Note: the PDK is modified. The flow below ran on ASAP7 with modified .lib files, in which the cells' delays, pin capacitances and power were randomly rescaled. The results are therefore not those of the original ASAP7. The other PDK files (.lef, .gds, wire RC) are unchanged.

[config.mk]
export PLATFORM = asap7
export DESIGN_NAME = i2c_master_ctrl
export DESIGN_NICKNAME = d
export VERILOG_FILES = /design/src/rtl/i2c_master_ctrl.sv
export SDC_FILE = /design/constraint.sdc
export NUM_CORES = 1
export LEC_CHECK = 0
export BUFFER_PORTS_ARGS = -buffer_cell BUFx3_ASAP7_75t_R
export CAP_MARGIN = 0
export CORE_MARGIN = 1
export CORE_UTILIZATION = 50
export CORNER = WC
export DETAILED_ROUTE_END_ITERATION = 10
export GPL_TIMING_DRIVEN = 0
export PLACE_DENSITY = 0.73
export REMOVE_ABC_BUFFERS = 1
export SYNTH_ARGS = -nofsm -noshare
export SYNTH_HDL_FRONTEND = slang
export SYNTH_SLANG_ARGS = --single-unit
export TNS_END_PERCENT = 5
export WC_NLDM_LIB_FILES = /design/modified/asap7sc7p5t_AO_RVT_SS_nldm_211120.lib /design/modified/asap7sc7p5t_INVBUF_RVT_SS_nldm_220122.lib /design/modified/asap7sc7p5t_OA_RVT_SS_nldm_211120.lib /design/modified/asap7sc7p5t_SIMPLE_RVT_SS_nldm_211120.lib /design/modified/asap7sc7p5t_SEQ_RVT_SS_nldm_220123.lib
[constraint.sdc]
# times in ps, capacitances in fF
create_clock -name clk -period 950 [get_ports clk]
set_clock_uncertainty 5 [all_clocks]
set_input_delay 237.5 -clock clk [delete_from_list [all_inputs] [get_ports clk]]
set_output_delay 237.5 -clock clk [all_outputs]
set_load 10 [all_outputs]
[src/rtl/i2c_master_ctrl.sv]
// i2c_master_ctrl: single-byte I2C master (START, addr+R/W, one data byte, ACK, STOP)
//
// Ports:
//   clk, rst_n        system clock, asynchronous active-low reset
//   start             command strobe, accepted only while busy=0
//   rw                0 = write wdata to slave, 1 = read one byte
//   addr[6:0]         target slave address
//   wdata[7:0]        byte to write
//   busy              high from command accept to end of STOP
//   done              one-cycle pulse after the last STOP quarter
//   ack_err           NACK seen on address or write-data ACK; held until next accept
//   rdata[7:0]        byte read, valid with done, held
//   scl, sda_out      bus drives (1 = released/high)
//   sda_in            SDA bus level
//   scl_in            SCL bus level, used only for clock stretching
//
// Parameter CLK_DIV: clk cycles per SCL quarter-period (2..65535).
// Define I2C_MASTER_STRETCH_EN to let a slave stretch SCL during the high phase
// of any bit or STOP; otherwise scl_in is ignored.
module i2c_master_ctrl #(
   parameter int unsigned CLK_DIV = 250
) (
   input  logic       clk,
   input  logic       rst_n,
   input  logic       start,
   input  logic       rw,
   input  logic [6:0] addr,
   input  logic [7:0] wdata,
   output logic       busy,
   output logic       done,
   output logic       ack_err,
   output logic [7:0] rdata,
   output logic       scl,
   output logic       sda_out,
   input  logic       sda_in,
   input  logic       scl_in
);

   typedef enum logic [3:0] {
      IDLE, START, ADDR, ADDR_ACK, WRITE, WRITE_ACK, READ, MNACK, STOP
   } state_t;

   state_t      state, state_nxt;
   logic [15:0] qcnt;
   logic [1:0]  q;
   logic [2:0]  bit_cnt;
   logic [7:0]  addr_rw;
   logic [7:0]  wdata_r;
   logic [7:0]  rx;
   logic        accept, tick, stall, qe, sample, last;

   assign accept = state == IDLE && start;
   assign tick   = qcnt == 16'(CLK_DIV - 1);

`ifdef I2C_MASTER_STRETCH_EN
   // Q2 is the SCL-high phase of every bit and of STOP; a low bus level there means
   // a slave is holding SCL, so the quarter counter is parked at 0 until it lets go.
   assign stall = state != IDLE && state != START && q == 2'd2 && scl && !scl_in;
`else
   logic unused;
   assign unused = scl_in;
   assign stall  = 1'b0;
`endif

   assign qe     = tick && !stall;
   assign sample = qe && q == 2'd2;
   assign last   = qe && q == 2'd3;

   always_ff @(posedge clk or negedge rst_n) begin
      if (!rst_n) state <= IDLE;
      else        state <= state_nxt;
   end

   always_comb begin
      state_nxt = state;
      case (state)
         IDLE:      state_nxt = start ? START : IDLE;
         START:     state_nxt = last ? ADDR : START;
         ADDR:      state_nxt = last && bit_cnt == 3'd7 ? ADDR_ACK : ADDR;
         ADDR_ACK:  state_nxt = !last ? ADDR_ACK : ack_err ? STOP : addr_rw[0] ? READ : WRITE;
         WRITE:     state_nxt = last && bit_cnt == 3'd7 ? WRITE_ACK : WRITE;
         WRITE_ACK: state_nxt = last ? STOP : WRITE_ACK;
         READ:      state_nxt = last && bit_cnt == 3'd7 ? MNACK : READ;
         MNACK:     state_nxt = last ? STOP : MNACK;
         STOP:      state_nxt = last ? IDLE : STOP;
         default:   state_nxt = IDLE;
      endcase
   end

   always_comb begin
      busy    = state != IDLE;
      scl     = 1'b1;
      sda_out = 1'b1;
      case (state)
         START: sda_out = ~q[1];
         ADDR: begin
            scl     = q[1];
            sda_out = addr_rw[3'd7 - bit_cnt];
         end
         WRITE: begin
            scl     = q[1];
            sda_out = wdata_r[3'd7 - bit_cnt];
         end
         ADDR_ACK, WRITE_ACK, READ, MNACK: scl = q[1];
         STOP: begin
            scl     = q != 2'd0;
            sda_out = q == 2'd3;
         end
         default: ;
      endcase
   end

   always_ff @(posedge clk or negedge rst_n) begin
      if (!rst_n) begin
         qcnt    <= '0;
         q       <= '0;
         bit_cnt <= '0;
         addr_rw <= '0;
         wdata_r <= '0;
         rx      <= '0;
         rdata   <= '0;
         ack_err <= 1'b0;
         done    <= 1'b0;
      end else begin
         done <= state == STOP && last;
         if (accept) begin
            addr_rw <= {addr, rw};
            wdata_r <= wdata;
            ack_err <= 1'b0;
            qcnt    <= '0;
            q       <= '0;
            bit_cnt <= '0;
         end else if (state != IDLE) begin
            qcnt <= stall || tick ? 16'd0 : qcnt + 16'd1;
            if (qe) q <= q + 2'd1;
            if (last) bit_cnt <= state inside {ADDR, WRITE, READ} ? bit_cnt + 3'd1 : 3'd0;
            if (sample && (state == ADDR_ACK || state == WRITE_ACK) && sda_in) ack_err <= 1'b1;
            if (sample && state == READ) rx <= {rx[6:0], sda_in};
            // rx already holds bit 0 here: it was sampled at the Q2->Q3 edge of this bit.
            if (last && state == READ && bit_cnt == 3'd7) rdata <= rx;
         end
      end
   end

endmodule

[asap7_excerpts/config.mk]
# Some lines of asap7/config.mk
# The design's config.mk overrides what is set with ?=.
export DONT_USE_CELLS          = *x1p*_ASAP7* *xp*_ASAP7*
export DONT_USE_CELLS          += SDF* ICG*
export PLACE_DENSITY ?= 0.60
export MIN_ROUTING_LAYER       ?= M2
export MIN_CLK_ROUTING_LAYER   ?= M4
export MAX_ROUTING_LAYER       ?= M7
[asap7_excerpts/tech.lef]
# Some lines of asap7/lef/asap7_tech_1x_201209.lef
LAYER M2
  TYPE ROUTING ;
  DIRECTION HORIZONTAL ;
  WIDTH 0.018 ;
  PITCH 0.045 0.036 ;
END M2
LAYER M3
  TYPE ROUTING ;
  DIRECTION VERTICAL ;
  PITCH 0.036 ;
  WIDTH 0.018 ;
END M3
LAYER M4
  TYPE ROUTING ;
  DIRECTION HORIZONTAL ;
  PITCH 0.048 ;
  WIDTH 0.024 ;
END M4
LAYER M5
  TYPE ROUTING ;
  DIRECTION VERTICAL ;
  PITCH 0.048 ;
  WIDTH 0.024 ;
END M5
LAYER M6
  TYPE ROUTING ;
  DIRECTION HORIZONTAL ;
  PITCH 0.064 ;
  WIDTH 0.032 ;
END M6
LAYER M7
  TYPE ROUTING ;
  DIRECTION VERTICAL ;
  PITCH 0.064 ;
  WIDTH 0.032 ;
  TYPE ROUTING ;
  DIRECTION VERTICAL ;
END M7
# Some lines of asap7/lef/asap7sc7p5t_28_R_1x_220121a.lef
SITE asap7sc7p5t
  CLASS CORE ;
  SIZE 0.054 BY 0.270 ;
END asap7sc7p5t
[asap7_excerpts/setRC.tcl]
# Some lines of asap7/setRC.tcl
# Resistance in kohm and capacitance in fF, per um of wire. Final timing uses extracted values instead.
set_layer_rc -layer M2 -resistance 4.62311E-02 -capacitance 1.84542E-01
set_layer_rc -layer M3 -resistance 3.63251E-02 -capacitance 1.53955E-01
set_layer_rc -layer M4 -resistance 2.03083E-02 -capacitance 1.89434E-01
set_layer_rc -layer M5 -resistance 1.93005E-02 -capacitance 1.71593E-01
set_layer_rc -layer M6 -resistance 1.18619E-02 -capacitance 1.76146E-01
set_layer_rc -layer M7 -resistance 1.25311E-02 -capacitance 1.47030E-01
set_wire_rc -signal -resistance 3.23151E-02 -capacitance 1.73323E-01
set_wire_rc -clock -resistance 5.13971E-02 -capacitance 1.44549E-01
[asap7_excerpts/modified/cells.lib]
/* Modified .lib (not the original ASAP7 values) */
/* Excerpt of the modified library that the flow read. Cells: for some kinds of gate, the type with
   the most total area after synthesis of the first run. Some cells of the worst setup path after
   synthesis of the first run are included. Some of that path's arcs have their delay table, with
   only the index points near the path's slews and loads. Of an arc's conditions, only those that
   set its delay on the path are kept. Further tables are examples, with their first few index
   points only. All files have the units and conditions of the first. Everything else is left out.
   */
/* /design/modified/asap7sc7p5t_AO_RVT_SS_nldm_211120.lib (modified) */
library (asap7sc7p5t_AO_RVT_SS_nldm_211120) {
  delay_model : table_lookup;
  capacitive_load_unit (1,ff);
  leakage_power_unit : "1pW";
  time_unit : "1ps";
  voltage_unit : "1V";
  nom_voltage : 0.63;
  lu_table_template (delay_template_7x7_x1) {
    variable_1 : input_net_transition;
    variable_2 : total_output_net_capacitance;
  }
  power_lut_template (power_template_7x7_x1) {
    variable_1 : input_transition_time;
    variable_2 : total_output_net_capacitance;
  }
  cell (AO21x1_ASAP7_75t_R) {
    area : 0.08748;
    leakage_power () {
      value : 2856.07;
    }
    pin (Y) {
      direction : output;
      function : "(A1 * A2) + (B)";
      max_capacitance : 46.08;
      timing () {
        related_pin : "A1";
        timing_sense : positive_unate;
        timing_type : combinational;
        cell_rise (delay_template_7x7_x1) {
          index_1 ("5, 10, 20");
          index_2 ("0.72, 1.44, 2.88");
          values ( \
            "22.568, 27.3703, 36.218", \
            "23.7228, 28.528, 37.3744", \
            "25.9565, 30.7303, 39.5797" \
          );
        }
      }
      internal_power () {
        related_pin : "B";
        when : "(!A1 * !A2)";
        rise_power (power_template_7x7_x1) {
          index_1 ("5, 10, 20");
          index_2 ("0.72, 1.44");
          values ( \
            "0.0610999, 0.0631042", \
            "0.05933, 0.0614119", \
            "0.0560759, 0.057918" \
          );
        }
      }
    }
    pin (A1) {
      direction : input;
      capacitance : 0.653423;
    }
    pin (A2) {
      direction : input;
      capacitance : 0.67088;
    }
    pin (B) {
      direction : input;
      capacitance : 0.672009;
    }
  }
}
/* /design/modified/asap7sc7p5t_INVBUF_RVT_SS_nldm_220122.lib (modified) */
library (asap7sc7p5t_INVBUF_RVT_SS_nldm_211120) {
  lu_table_template (delay_template_7x7_x1) {
    variable_1 : input_net_transition;
    variable_2 : total_output_net_capacitance;
  }
  cell (BUFx2_ASAP7_75t_R) {
    area : 0.0729;
    leakage_power () {
      value : 2093.35;
    }
    pin (Y) {
      direction : output;
      function : "A";
      max_capacitance : 92.16;
      timing () {
        related_pin : "A";
        timing_sense : positive_unate;
        timing_type : combinational;
        cell_rise (delay_template_7x7_x1) {
          index_1 ("40, 80, 160, 320");
          index_2 ("5.76, 11.52");
          values ( \
            "60.9758, 82.9311", \
            "73.3273, 95.4375", \
            "90.3723, 112.616", \
            "114.272, 136.222" \
          );
        }
      }
    }
    pin (A) {
      direction : input;
      capacitance : 0.47611;
    }
  }
  cell (INVx1_ASAP7_75t_R) {
    area : 0.04374;
    leakage_power () {
      value : 1301.17;
    }
    pin (Y) {
      direction : output;
      function : "!A";
      max_capacitance : 46.08;
      timing () {
        related_pin : "A";
        timing_sense : negative_unate;
        timing_type : combinational;
        cell_rise (delay_template_7x7_x1) {
          index_1 ("5, 10, 20");
          index_2 ("0.72, 1.44");
          values ( \
            "10.0354, 14.7695", \
            "11.8226, 16.5894", \
            "15.3621, 20.2291" \
          );
        }
      }
    }
    pin (A) {
      direction : input;
      capacitance : 0.532465;
    }
  }
}
/* /design/modified/asap7sc7p5t_OA_RVT_SS_nldm_211120.lib (modified) */
library (asap7sc7p5t_OA_RVT_SS_nldm_211120) {
  lu_table_template (delay_template_7x7_x1) {
    variable_1 : input_net_transition;
    variable_2 : total_output_net_capacitance;
  }
  cell (OA211x2_ASAP7_75t_R) {
    area : 0.11664;
    pin (Y) {
      direction : output;
      function : "(A1 * B * C) + (A2 * B * C)";
      max_capacitance : 92.16;
      timing () {
        related_pin : "B";
        timing_sense : positive_unate;
        timing_type : combinational;
        when : "(A1 * A2 * C)";
        cell_fall (delay_template_7x7_x1) {
          index_1 ("20, 40");
          index_2 ("1.44, 2.88");
          values ( \
            "56.9958, 63.1563", \
            "63.9499, 70.1063" \
          );
        }
      }
    }
    pin (A1) {
      direction : input;
      capacitance : 0.479669;
    }
    pin (A2) {
      direction : input;
      capacitance : 0.510287;
    }
    pin (B) {
      direction : input;
      capacitance : 0.386839;
    }
    pin (C) {
      direction : input;
      capacitance : 0.397665;
    }
  }
  cell (OA21x2_ASAP7_75t_R) {
    area : 0.10206;
    leakage_power () {
      value : 2695.33;
    }
    pin (Y) {
      direction : output;
      function : "(A1 * B) + (A2 * B)";
      max_capacitance : 92.16;
    }
    pin (A1) {
      direction : input;
      capacitance : 0.543785;
    }
    pin (A2) {
      direction : input;
      capacitance : 0.575499;
    }
    pin (B) {
      direction : input;
      capacitance : 0.563504;
    }
  }
}
/* /design/modified/asap7sc7p5t_SIMPLE_RVT_SS_nldm_211120.lib (modified) */
library (asap7sc7p5t_SIMPLE_RVT_SS_nldm_211120) {
  lu_table_template (delay_template_7x7_x1) {
    variable_1 : input_net_transition;
    variable_2 : total_output_net_capacitance;
  }
  power_lut_template (power_template_7x7_x1) {
    variable_1 : input_transition_time;
    variable_2 : total_output_net_capacitance;
  }
  cell (AND3x1_ASAP7_75t_R) {
    area : 0.08748;
    leakage_power () {
      value : 1779.2;
    }
    pin (Y) {
      direction : output;
      function : "(A * B * C)";
      max_capacitance : 46.08;
      timing () {
        related_pin : "B";
        timing_sense : positive_unate;
        timing_type : combinational;
        cell_fall (delay_template_7x7_x1) {
          index_1 ("20, 40");
          index_2 ("0.72, 1.44, 2.88");
          values ( \
            "28.8295, 33.169, 41.0884", \
            "35.5545, 40.0116, 47.9504" \
          );
        }
      }
    }
    pin (A) {
      direction : input;
      capacitance : 0.636455;
    }
    pin (B) {
      direction : input;
      capacitance : 0.592914;
    }
    pin (C) {
      direction : input;
      capacitance : 0.591998;
    }
  }
  cell (NAND2x1_ASAP7_75t_R) {
    area : 0.08748;
    leakage_power () {
      value : 968.905;
    }
    pin (Y) {
      direction : output;
      function : "(!A) + (!B)";
      max_capacitance : 46.08;
      timing () {
        related_pin : "B";
        timing_sense : negative_unate;
        timing_type : combinational;
        cell_fall (delay_template_7x7_x1) {
          index_1 ("80, 160, 320");
          index_2 ("0.72, 1.44");
          values ( \
            "22.3321, 29.1742", \
            "28.0892, 37.6515", \
            "34.3035, 47.3401" \
          );
        }
      }
      internal_power () {
        related_pin : "B";
        rise_power (power_template_7x7_x1) {
          index_1 ("5, 10");
          index_2 ("0.72, 1.44, 2.88");
          values ( \
            "0.187349, 0.193209, 0.197472", \
            "0.179655, 0.186992, 0.192074" \
          );
        }
      }
    }
    pin (A) {
      direction : input;
      capacitance : 1.06363;
    }
    pin (B) {
      direction : input;
      capacitance : 1.06311;
    }
  }
  cell (NOR2x1_ASAP7_75t_R) {
    area : 0.08748;
    leakage_power () {
      value : 1541.88;
    }
    pin (Y) {
      direction : output;
      function : "(!A * !B)";
      max_capacitance : 46.08;
      timing () {
        related_pin : "A";
        timing_sense : negative_unate;
        timing_type : combinational;
        cell_rise (delay_template_7x7_x1) {
          index_1 ("5, 10");
          index_2 ("0.72, 1.44");
          values ( \
            "15.7575, 21.0121", \
            "17.6018, 22.8954" \
          );
        }
      }
    }
    pin (A) {
      direction : input;
      capacitance : 0.874391;
    }
    pin (B) {
      direction : input;
      capacitance : 0.888758;
    }
  }
  cell (OR3x1_ASAP7_75t_R) {
    area : 0.08748;
    leakage_power () {
      value : 2283.31;
    }
    pin (Y) {
      direction : output;
      function : "(A) + (B) + (C)";
      max_capacitance : 46.08;
      timing () {
        related_pin : "C";
        timing_sense : positive_unate;
        timing_type : combinational;
        cell_fall (delay_template_7x7_x1) {
          index_1 ("10, 20, 40");
          index_2 ("0.72, 1.44, 2.88, 5.76, 11.52, 23.04");
          values ( \
            "63.7678, 71.7303, 84.7601, 107.064, 148.271, 228.758", \
            "66.6573, 74.6076, 87.6084, 109.901, 151.134, 231.67", \
            "71.9446, 79.8853, 92.8418, 115.189, 156.381, 236.889" \
          );
        }
      }
    }
    pin (A) {
      direction : input;
      capacitance : 0.664507;
    }
    pin (B) {
      direction : input;
      capacitance : 0.618193;
    }
    pin (C) {
      direction : input;
      capacitance : 0.618823;
    }
  }
  cell (TIEHIx1_ASAP7_75t_R) {
    area : 0.04374;
    leakage_power () {
      value : 2.07648;
    }
    pin (H) {
      direction : output;
      function : "1";
    }
  }
  cell (XOR2x2_ASAP7_75t_R) {
    area : 0.16038;
    leakage_power () {
      value : 3258.61;
    }
    pin (Y) {
      direction : output;
      function : "(A * !B) + (!A * B)";
      max_capacitance : 92.16;
      timing () {
        related_pin : "A";
        timing_sense : positive_unate;
        timing_type : combinational;
        when : "!B";
        cell_rise (delay_template_7x7_x1) {
          index_1 ("5, 10");
          index_2 ("1.44, 2.88");
          values ( \
            "37.904, 44.91", \
            "39.5754, 46.5664" \
          );
        }
      }
    }
    pin (A) {
      direction : input;
      capacitance : 0.838782;
    }
    pin (B) {
      direction : input;
      capacitance : 0.892144;
    }
  }
}
/* /design/modified/asap7sc7p5t_SEQ_RVT_SS_nldm_220123.lib (modified) */
library (asap7sc7p5t_SEQ_RVT_SS_nldm_220123) {
  lu_table_template (delay_template_7x7) {
    variable_1 : input_net_transition;
    variable_2 : total_output_net_capacitance;
  }
  power_lut_template (passive_power_template_7x1) {
    variable_1 : input_transition_time;
  }
  cell (DFFASRHQNx1_ASAP7_75t_R) {
    area : 0.37908;
    leakage_power () {
      value : 5726.28;
    }
    pin (QN) {
      direction : output;
      function : "IQN";
      max_capacitance : 46.08;
      timing () {
        related_pin : "CLK";
        timing_sense : non_unate;
        timing_type : rising_edge;
        cell_rise (delay_template_7x7) {
          index_1 ("5, 10, 20");
          index_2 ("1.44, 2.88, 5.76");
          values ( \
            "137.009, 159.12, 195.716", \
            "140.054, 162.159, 198.753", \
            "146.165, 168.272, 204.867" \
          );
        }
      }
    }
    pin (CLK) {
      direction : input;
      capacitance : 0.525118;
      internal_power () {
        when : "(!D * !RESETN * !SETN * !QN)";
        rise_power (passive_power_template_7x1) {
          index_1 ("5, 10, 20");
          values ( \
            "0.229249, 0.227552, 0.224862" \
          );
        }
      }
    }
    pin (D) {
      direction : input;
      capacitance : 0.638651;
    }
    pin (RESETN) {
      direction : input;
      capacitance : 0.85187;
    }
    pin (SETN) {
      direction : input;
      capacitance : 1.24196;
    }
    ff (IQN,IQNN) {
      clear : "!SETN";
      clocked_on : "CLK";
      next_state : "!D";
      preset : "!RESETN";
    }
  }
}
Results with the modified .lib:
# Cells and area after synthesis of the first run, for the excerpt's cell types
# synth_cells_by_type
cell_type	n	area_um2
DFFASRHQNx1	59	22.366
AO21x1	39	3.412
NAND2x1	28	2.449
OA21x2	22	2.245
INVx1	49	2.143
AND3x1	23	2.012
BUFx2	19	1.385
NOR2x1	15	1.312
OR3x1	13	1.137
OA211x2	9	1.050
XOR2x2	3	0.481
TIEHIx1	1	0.044
other types (19)	72	8.004
all cells	352	48.041

# Worst setup path after synthesis of the first run, arc by arc
# Ideal clock, no wire load.
# synth_path_start
kind	register to output
launch_clock_arrival_ps	0.0
# synth_path_arcs
cell_type	pins	edge_in_out	input_transition_ps	load_cap_fF	arc_delay_ps
DFFASRHQNx1	CLK->QN	rise->rise	0.0	2.02	142.8
BUFx2	A->Y	rise->rise	81.7	8.94	85.9
NAND2x1	B->Y	rise->fall	82.0	0.38	19.2
OA211x2	B->Y	fall->fall	22.8	0.62	54.5
OR3x1	C->Y	fall->fall	20.1	0.58	65.2
AND3x1	B->Y	fall->fall	25.7	0.62	30.1
OR3x1	C->Y	fall->fall	12.6	10.00	138.2
# synth_path_end
t_arrival_ps	535.9
t_required_ps	707.5
setup_slack_ps	171.6

Results with the modified .lib:
==> run metrics, run 1 <==
Port-buffer cells 32; Setup TNS 0 ps; Mapped Area 48.0 sq um; VDD IR-drop max about 0.9 mV; most frequent cells in the layout DFFASRHQNx1 (59), TIEHIx1 (59), INVx1 (50), BUFx3 (48), AO21x1 (39); unrepaired setup endpoints after global routing true; die outline width 11.8 um; Critical path origin state[0]$_DFF_PN0_; WL M2 around 330 um; Yosys warning count 1; RR Startpoint qcnt[4]$_DFFE_PN0P_; top_reg_cell synth DFFASRHQNx1; Area after DPL around 55 sq um; # DRC 0; min-delay worst type primary input to async pin; Clk Latency, worst-skew pair 116 ps; Nets 473; Netlist cell types 31; DIE HEIGHT 11.8 um; final hold vios 0; CTS tree done; share of layout cells above drive strength 1 between 20% and 30%; # rows 36; cts hold-fix bufs 0; Cells after Synth 352; Starting Density 50.6%; fin crit share 98.1%; final count of negative-setup-slack endpoints 0; Num CTS Buffers 9; GRT Total Usage 7.88%; drt pass-1 iters 4; ys async rst share 100%; Slew @ Worst Pin 234 ps; I/O Pins 34; sequential fraction of the synthesis area a little under half; M3 wire len around 430 um; max layer used M5; Final Slew Violations 0; total power approximately 0.13 mW; placer congestion estimate roughly 0.53; DRT Wirelength roughly 880 um; drt initial violations 88; Sink Count 59; GRT overflow 0; post-layout util 60.3%; area grow syn2layout 19.3%; Yosys reg bits a little under 60; hpwl dp 628 um; Max-slew headroom 26.9%; CTS Root Cell BUFx2; M4 Wirelength 88 um; worst-path cell chain AND4x1 > BUFx6f > INVx1 > BUFx3; max capacitance violation total 0; Diodes inserted 0; kind of critical path flop to primary output; Synth Area per Inst 0.136 sq um; Longest Clk Path Bufs 2; max incr delay on CP 234 ps; endpoint arrival time on the critical path 690 ps; Leak Pwr 842 nW; design area 57.3 sq um; crit path capture type primary output; Post-DRT Antenna Nets 0; via/cell ratio 6.61; PwrDens 2290 mW/mm^2; Max FO, Critical Path 11; global-route wire length before repair 1420 um; Core Region about 95 sq um; min Tclk post-route 932 ps; vias in the first global route about 3,200; H-tree depth 3; largest net degree at the start of global routing 24; status complete, no violations; Slowest-stage cell, CP DFFASRHQNx1; Clock Pin Slew Worst Setup and Hold Paths around 62 ps; f_max 1070 MHz; WP data required 708 ps; CP startpoint kind flop; die area 139 sq um; wire length per cell 1.66 um; vias 3,489
## kinds of logic (layout without fill, tap and decap cells)
kind of cell	Yosys count	in the layout	synth area share, %
simple gates	122	122	23.6
compound gates	92	92	19.7
flops	59	59	46.6
buf+inv	74	120	8.74
xor+xnor	4	4	1.34
other cells	1	59	0.0910
## critical path: cells and delay by family, from the launching register on
| kind | cells | cell delay (ps) |
|---|---|---|
| and+or+nand+nor | 1 | 132 |
| buffers and inverters | 3 | 205 |
| DFF | 1 | 234 |
## per-stage QoR
stage	setup slack, ps	cells	hold slack, ps
finish	17.7	528	87.9
global route	-2.95	528	76.6
CTS	6.20	519	84.8
detailed placement	40.0	499	135
global placement	17.4	489	133
floorplan	58.7	385	129
## final timing paths
path / endpoint / cells after the start / slack [ps]
setup / recovery: busy / 4 / 18
max in group asynchronous: qcnt[11]$_DFFE_PN0P_ / 2 / 720
hold reg to reg: rdata[1]$_DFFE_PN0P_ / 1 / 124
hold / removal: addr_rw[5]$_DFFE_PN0P_ / 1 / 88
setup reg to reg: rx[5]$_DFFE_PN0P_ / 7 / 183
min in group clk: addr_rw[4]$_DFFE_PN0P_ / 2 / 115
## state kept, by name (all words and copies together) (netlist names)
name     flops
bit_cnt      3
qcnt        16
state        4
rdata        8
ack_err      1
wdata_r      8
addr_rw      8
rx           8
q            2
done         1
## synthesized netlist by cell type, types with 2 or more instances
cell	count	area, sq um
XOR2x2	3	0.481
BUFx2	19	1.39
OR4x1	11	1.12
AO21x1	39	3.41
OA211x2	9	1.05
AND2x2	7	0.612
NAND2x1	28	2.45
AND3x1	23	2.01
BUFx3	2	0.175
BUFx4f	3	0.350
AND4x1	10	1.02
OR2x2	5	0.437
DFFASRHQNx1	59	22.4
AND5x1	4	0.467
INVx1	49	2.14
AOI21x1	13	1.52
OR3x1	13	1.14
OR5x1	4	0.467
NOR2x1	15	1.31
OA21x2	22	2.25
OAI21x1	4	0.467
## power by group
group          internal, mW  switching, mW  total (mW)
logic                0.0177         0.0205      0.0388
registers            0.0537        0.00716      0.0610
clock network       0.00902         0.0225      0.0316
total                0.0803         0.0502       0.131
## routing by layer
metal	up-vias	GRT usage, %
M1	1335	-
M2	1898	18.3
M3	224	15.3
M4	32	2.62
M5	0	2.59
M6	0	0
M7	-	0
## layout make-up
cell class / instances / area [sq um]
repair buffers: 56 / 5.58
clock inverters: 5 / 0.306
multi-input cells: 218 / 21.4
flip-flops and latches: 59 / 22.4
fillers: 524 / 37.7
well taps: 72 / 2.10
inverters: 49 / 2.16
clock buffers: 10 / 0.802
tie cells: 59 / 2.58
## what timing repair did
action	in CTS	in global routing
endpoints found under the setup margin	1	2
resized for setup	2	1
setup buffers	6	9
(Power assumes the default switching activity.)
==> inputs of run 2 (changes only) <==
--- a/config.mk
+++ b/config.mk
@@ -5,14 +5,14 @@
 export SDC_FILE = /design/constraint.sdc
 export NUM_CORES = 1
 export LEC_CHECK = 0
-export BUFFER_PORTS_ARGS = -buffer_cell BUFx3_ASAP7_75t_R
 export CAP_MARGIN = 0
 export CORE_MARGIN = 1
 export CORE_UTILIZATION = 50
 export CORNER = WC
 export DETAILED_ROUTE_END_ITERATION = 10
+export DONT_BUFFER_PORTS = 1
 export GPL_TIMING_DRIVEN = 0
-export PLACE_DENSITY = 0.73
+export PLACE_DENSITY = 0.7
 export REMOVE_ABC_BUFFERS = 1
 export SYNTH_ARGS = -nofsm -noshare
 export SYNTH_HDL_FRONTEND = slang
Results with the modified .lib:
==> run 2 against run 1 <==
- sequential share of layout area increased by 1.5 points
- maximum frequency increased by 0.75%
- final area decreased by 3.6%
- critical path depth increased by 4
- register-to-register slack got worse by 33 ps
- combinational power decreased by 3%
- final cell count decreased by 4.9%
- wire length decreased by 1.6%
- clock power increased by 27%
- critical endpoint is now sda_out
- largest cell class unchanged
==> run metrics, run 2 (same netlist as run 1, synthesis figures left out) <==
drt initial violations 88 (unchanged); M4 Wirelength 79 um (-10%); Core Region 95.0 sq um (unchanged); global-route wire length before repair 1400 um (-1.4%); DIE HEIGHT 11.8 um (unchanged); final hold vios 0 (unchanged); GRT overflow 0 (unchanged); M3 wire len 423 um (-1.6%); Flop pwr share 43.8% (-2.6 points); Longest Clk Path Bufs 2 (unchanged); die outline width 11.8 um (unchanged); Diodes inserted 0 (unchanged); final count of negative-setup-slack endpoints 0 (unchanged); Net Sw Frac 36.4% (-1.8 points); post-layout util 58.1% (-2.2 points); CP startpoint kind flop; placed cells 468 (-6.2%); vias in the first global route 3,049 (-4.2%); status complete, no violations; I/O Pins 34 (unchanged); most frequent CP cell BUFx6f; CTS Root Cell BUFx2; worst-path cell chain BUFx3 > BUFx6f > BUFx6f > NAND2x1 > OA211x2 > OR3x1 > AND3x1 > OR3x2; via/cell ratio 6.66 (+0.75%); Final Slew Violations 0 (unchanged); GRT Total Usage 7.81% (-0.074 points); Setup TNS 0 ps (unchanged); design area 55.2 sq um (-3.6%); Starting Density 50.6% (unchanged); area grow syn2layout 15.0%; PwrDens 2510 mW/mm^2 (+9.3%); placer congestion estimate 0.536 (+1.4%); Placement Setup Slack 101 ps (+60.8 ps); Clk Latency, worst-skew pair 118 ps (+2 ps); Nets 446 (-5.7%); H-tree depth 3 (unchanged); Post-DRT Antenna Nets 0 (unchanged); # DRC 0 (unchanged); drt pass-1 iters 4 (unchanged); NetSw 0.0504 mW (+0.36%); filler cell count in the final layout 490 (-6.5%); total power 0.138 mW (+5.4%); fin worst setup slack 24.6 ps (+6.97 ps); max capacitance violation total 0 (unchanged); largest net degree at the start of global routing 60 (+150%); max incr delay on CP 153 ps (-81 ps); share of layout cells above drive strength 1 21.9% (-4.2 points); Clock Pin Slew Worst Setup and Hold Paths 71 ps (+9 ps); WP data required 708 ps (about the same); crit path capture type primary output; VDD IR-drop max 1.08 mV (+17%); P_int 0.0872 mW (+8.6%); min-delay worst type primary input to async pin; Sink Count 59 (unchanged); wire length per cell 1.72 um (+3.5%); Port-buffer cells 0 (-100%); worst hold slack 35.8 ps (-52.2 ps); Num CTS Buffers 9 (unchanged); die area 139 sq um (unchanged); min Tclk post-route 925 ps (-6.97 ps); Slew @ Worst Pin 243 ps (+8.89 ps); Slowest-stage cell, CP DFFASRHQNx1; DRT Wirelength 862 um (-1.6%); most frequent cells in the layout DFFASRHQNx1 (59), TIEHIx1 (59), INVx1 (50), AO21x1 (39), NAND2x1 (28); # rows 36 (unchanged); endpoint arrival time on the critical path 683 ps (-7 ps); fin crit share 97.4% (-0.73 points); Max-slew headroom 24.1% (-2.8 points); vias 3,342 (-4.2%); Max FO, Critical Path 8 (-3); kind of critical path flop to primary output; combinational power share 27.2% (-2.4 points); clock share of power 29.0% (+5.0 points); Largest register FFs 16 (unchanged); CTS tree done; non-filler cells, final 502 (-4.9%); WL M2 327 um (+0.31%); hpwl dp 600 um (-4.5%); largest register by flop count qcnt; max layer used M5; f_max 1080 MHz (+0.75%); Leak Pwr 792 nW (-5.9%); Area after DPL 51.9 sq um (-5.4%)
## run 2: cell types whose count changed in the layout (fill, tap and decap cells not counted), sizes merged
cell,before,now
BUF,66,40
## run 2: path summary, 6_finish.rpt
path                                        start                      to  slack [ps]  cells past startpoint
min                                         rst_n    rdata[0]$_DFFE_PN0P_          36                      0
max                        bit_cnt[2]$_DFFE_PN0P_                 sda_out          25                      8
min reg2reg                     rx[2]$_DFFE_PN0P_    rdata[2]$_DFFE_PN0P_         119                      1
max in group asynchronous                   rst_n       rx[2]$_DFFE_PN0P_         849                      0
min in group clk                         wdata[5]  wdata_r[5]$_DFFE_PN0P_          81                      1
max reg2reg                   qcnt[4]$_DFFE_PN0P_       rx[5]$_DFFE_PN0P_         150                      6
## run 2: metal layers
layer / global-route usage [%] / up-vias
M4: 2.44 / 31
M1: - / 1282
M7: 0 / -
M6: 0 / 0
M5: 2.71 / 0
M3: 15.2 / 183
M2: 18.2 / 1846
## run 2: layout make-up
type	count	area [sq um]	share of cell area (%)
repair buffers	29	3.00	5.44
tie cells	59	2.58	4.67
clock inverters	5	0.365	0.660
clock buffers	11	1.24	2.24
inverters	49	2.14	3.88
multi-input cells	218	21.4	38.8
flip-flops and latches	59	22.4	40.5
well taps	72	2.10	3.80
## run 2: timing repair
| action | CTS | global route |
|---|---|---|
| resized for setup | 1 | 4 |
| setup buffers | 5 | 13 |
| endpoints found under the setup margin | 1 | 2 |
| hold buffers | 0 | 0 |
| pin swaps | 1 | 1 |
## run 2: power groups by stage
stage | combinational, mW | sequential (mW) | clock [mW]
final | 0.0377 | 0.0606 | 0.0402
after global routing | 0.0398 | 0.0611 | 0.0428
after CTS | 0.0365 | 0.0607 | 0.0406
after detailed placement | 0.0354 | 0.0625 | 0
after global placement | 0.0325 | 0.0637 | 0
after floorplan | 0.0302 | 0.0626 | 0
## run 2: critical path, delay by kind of cell (launching register included)
kind,cells,cell delay [ps]
compound gates,1,54
buf+inv,3,114
flops,1,153
simple gates,4,243
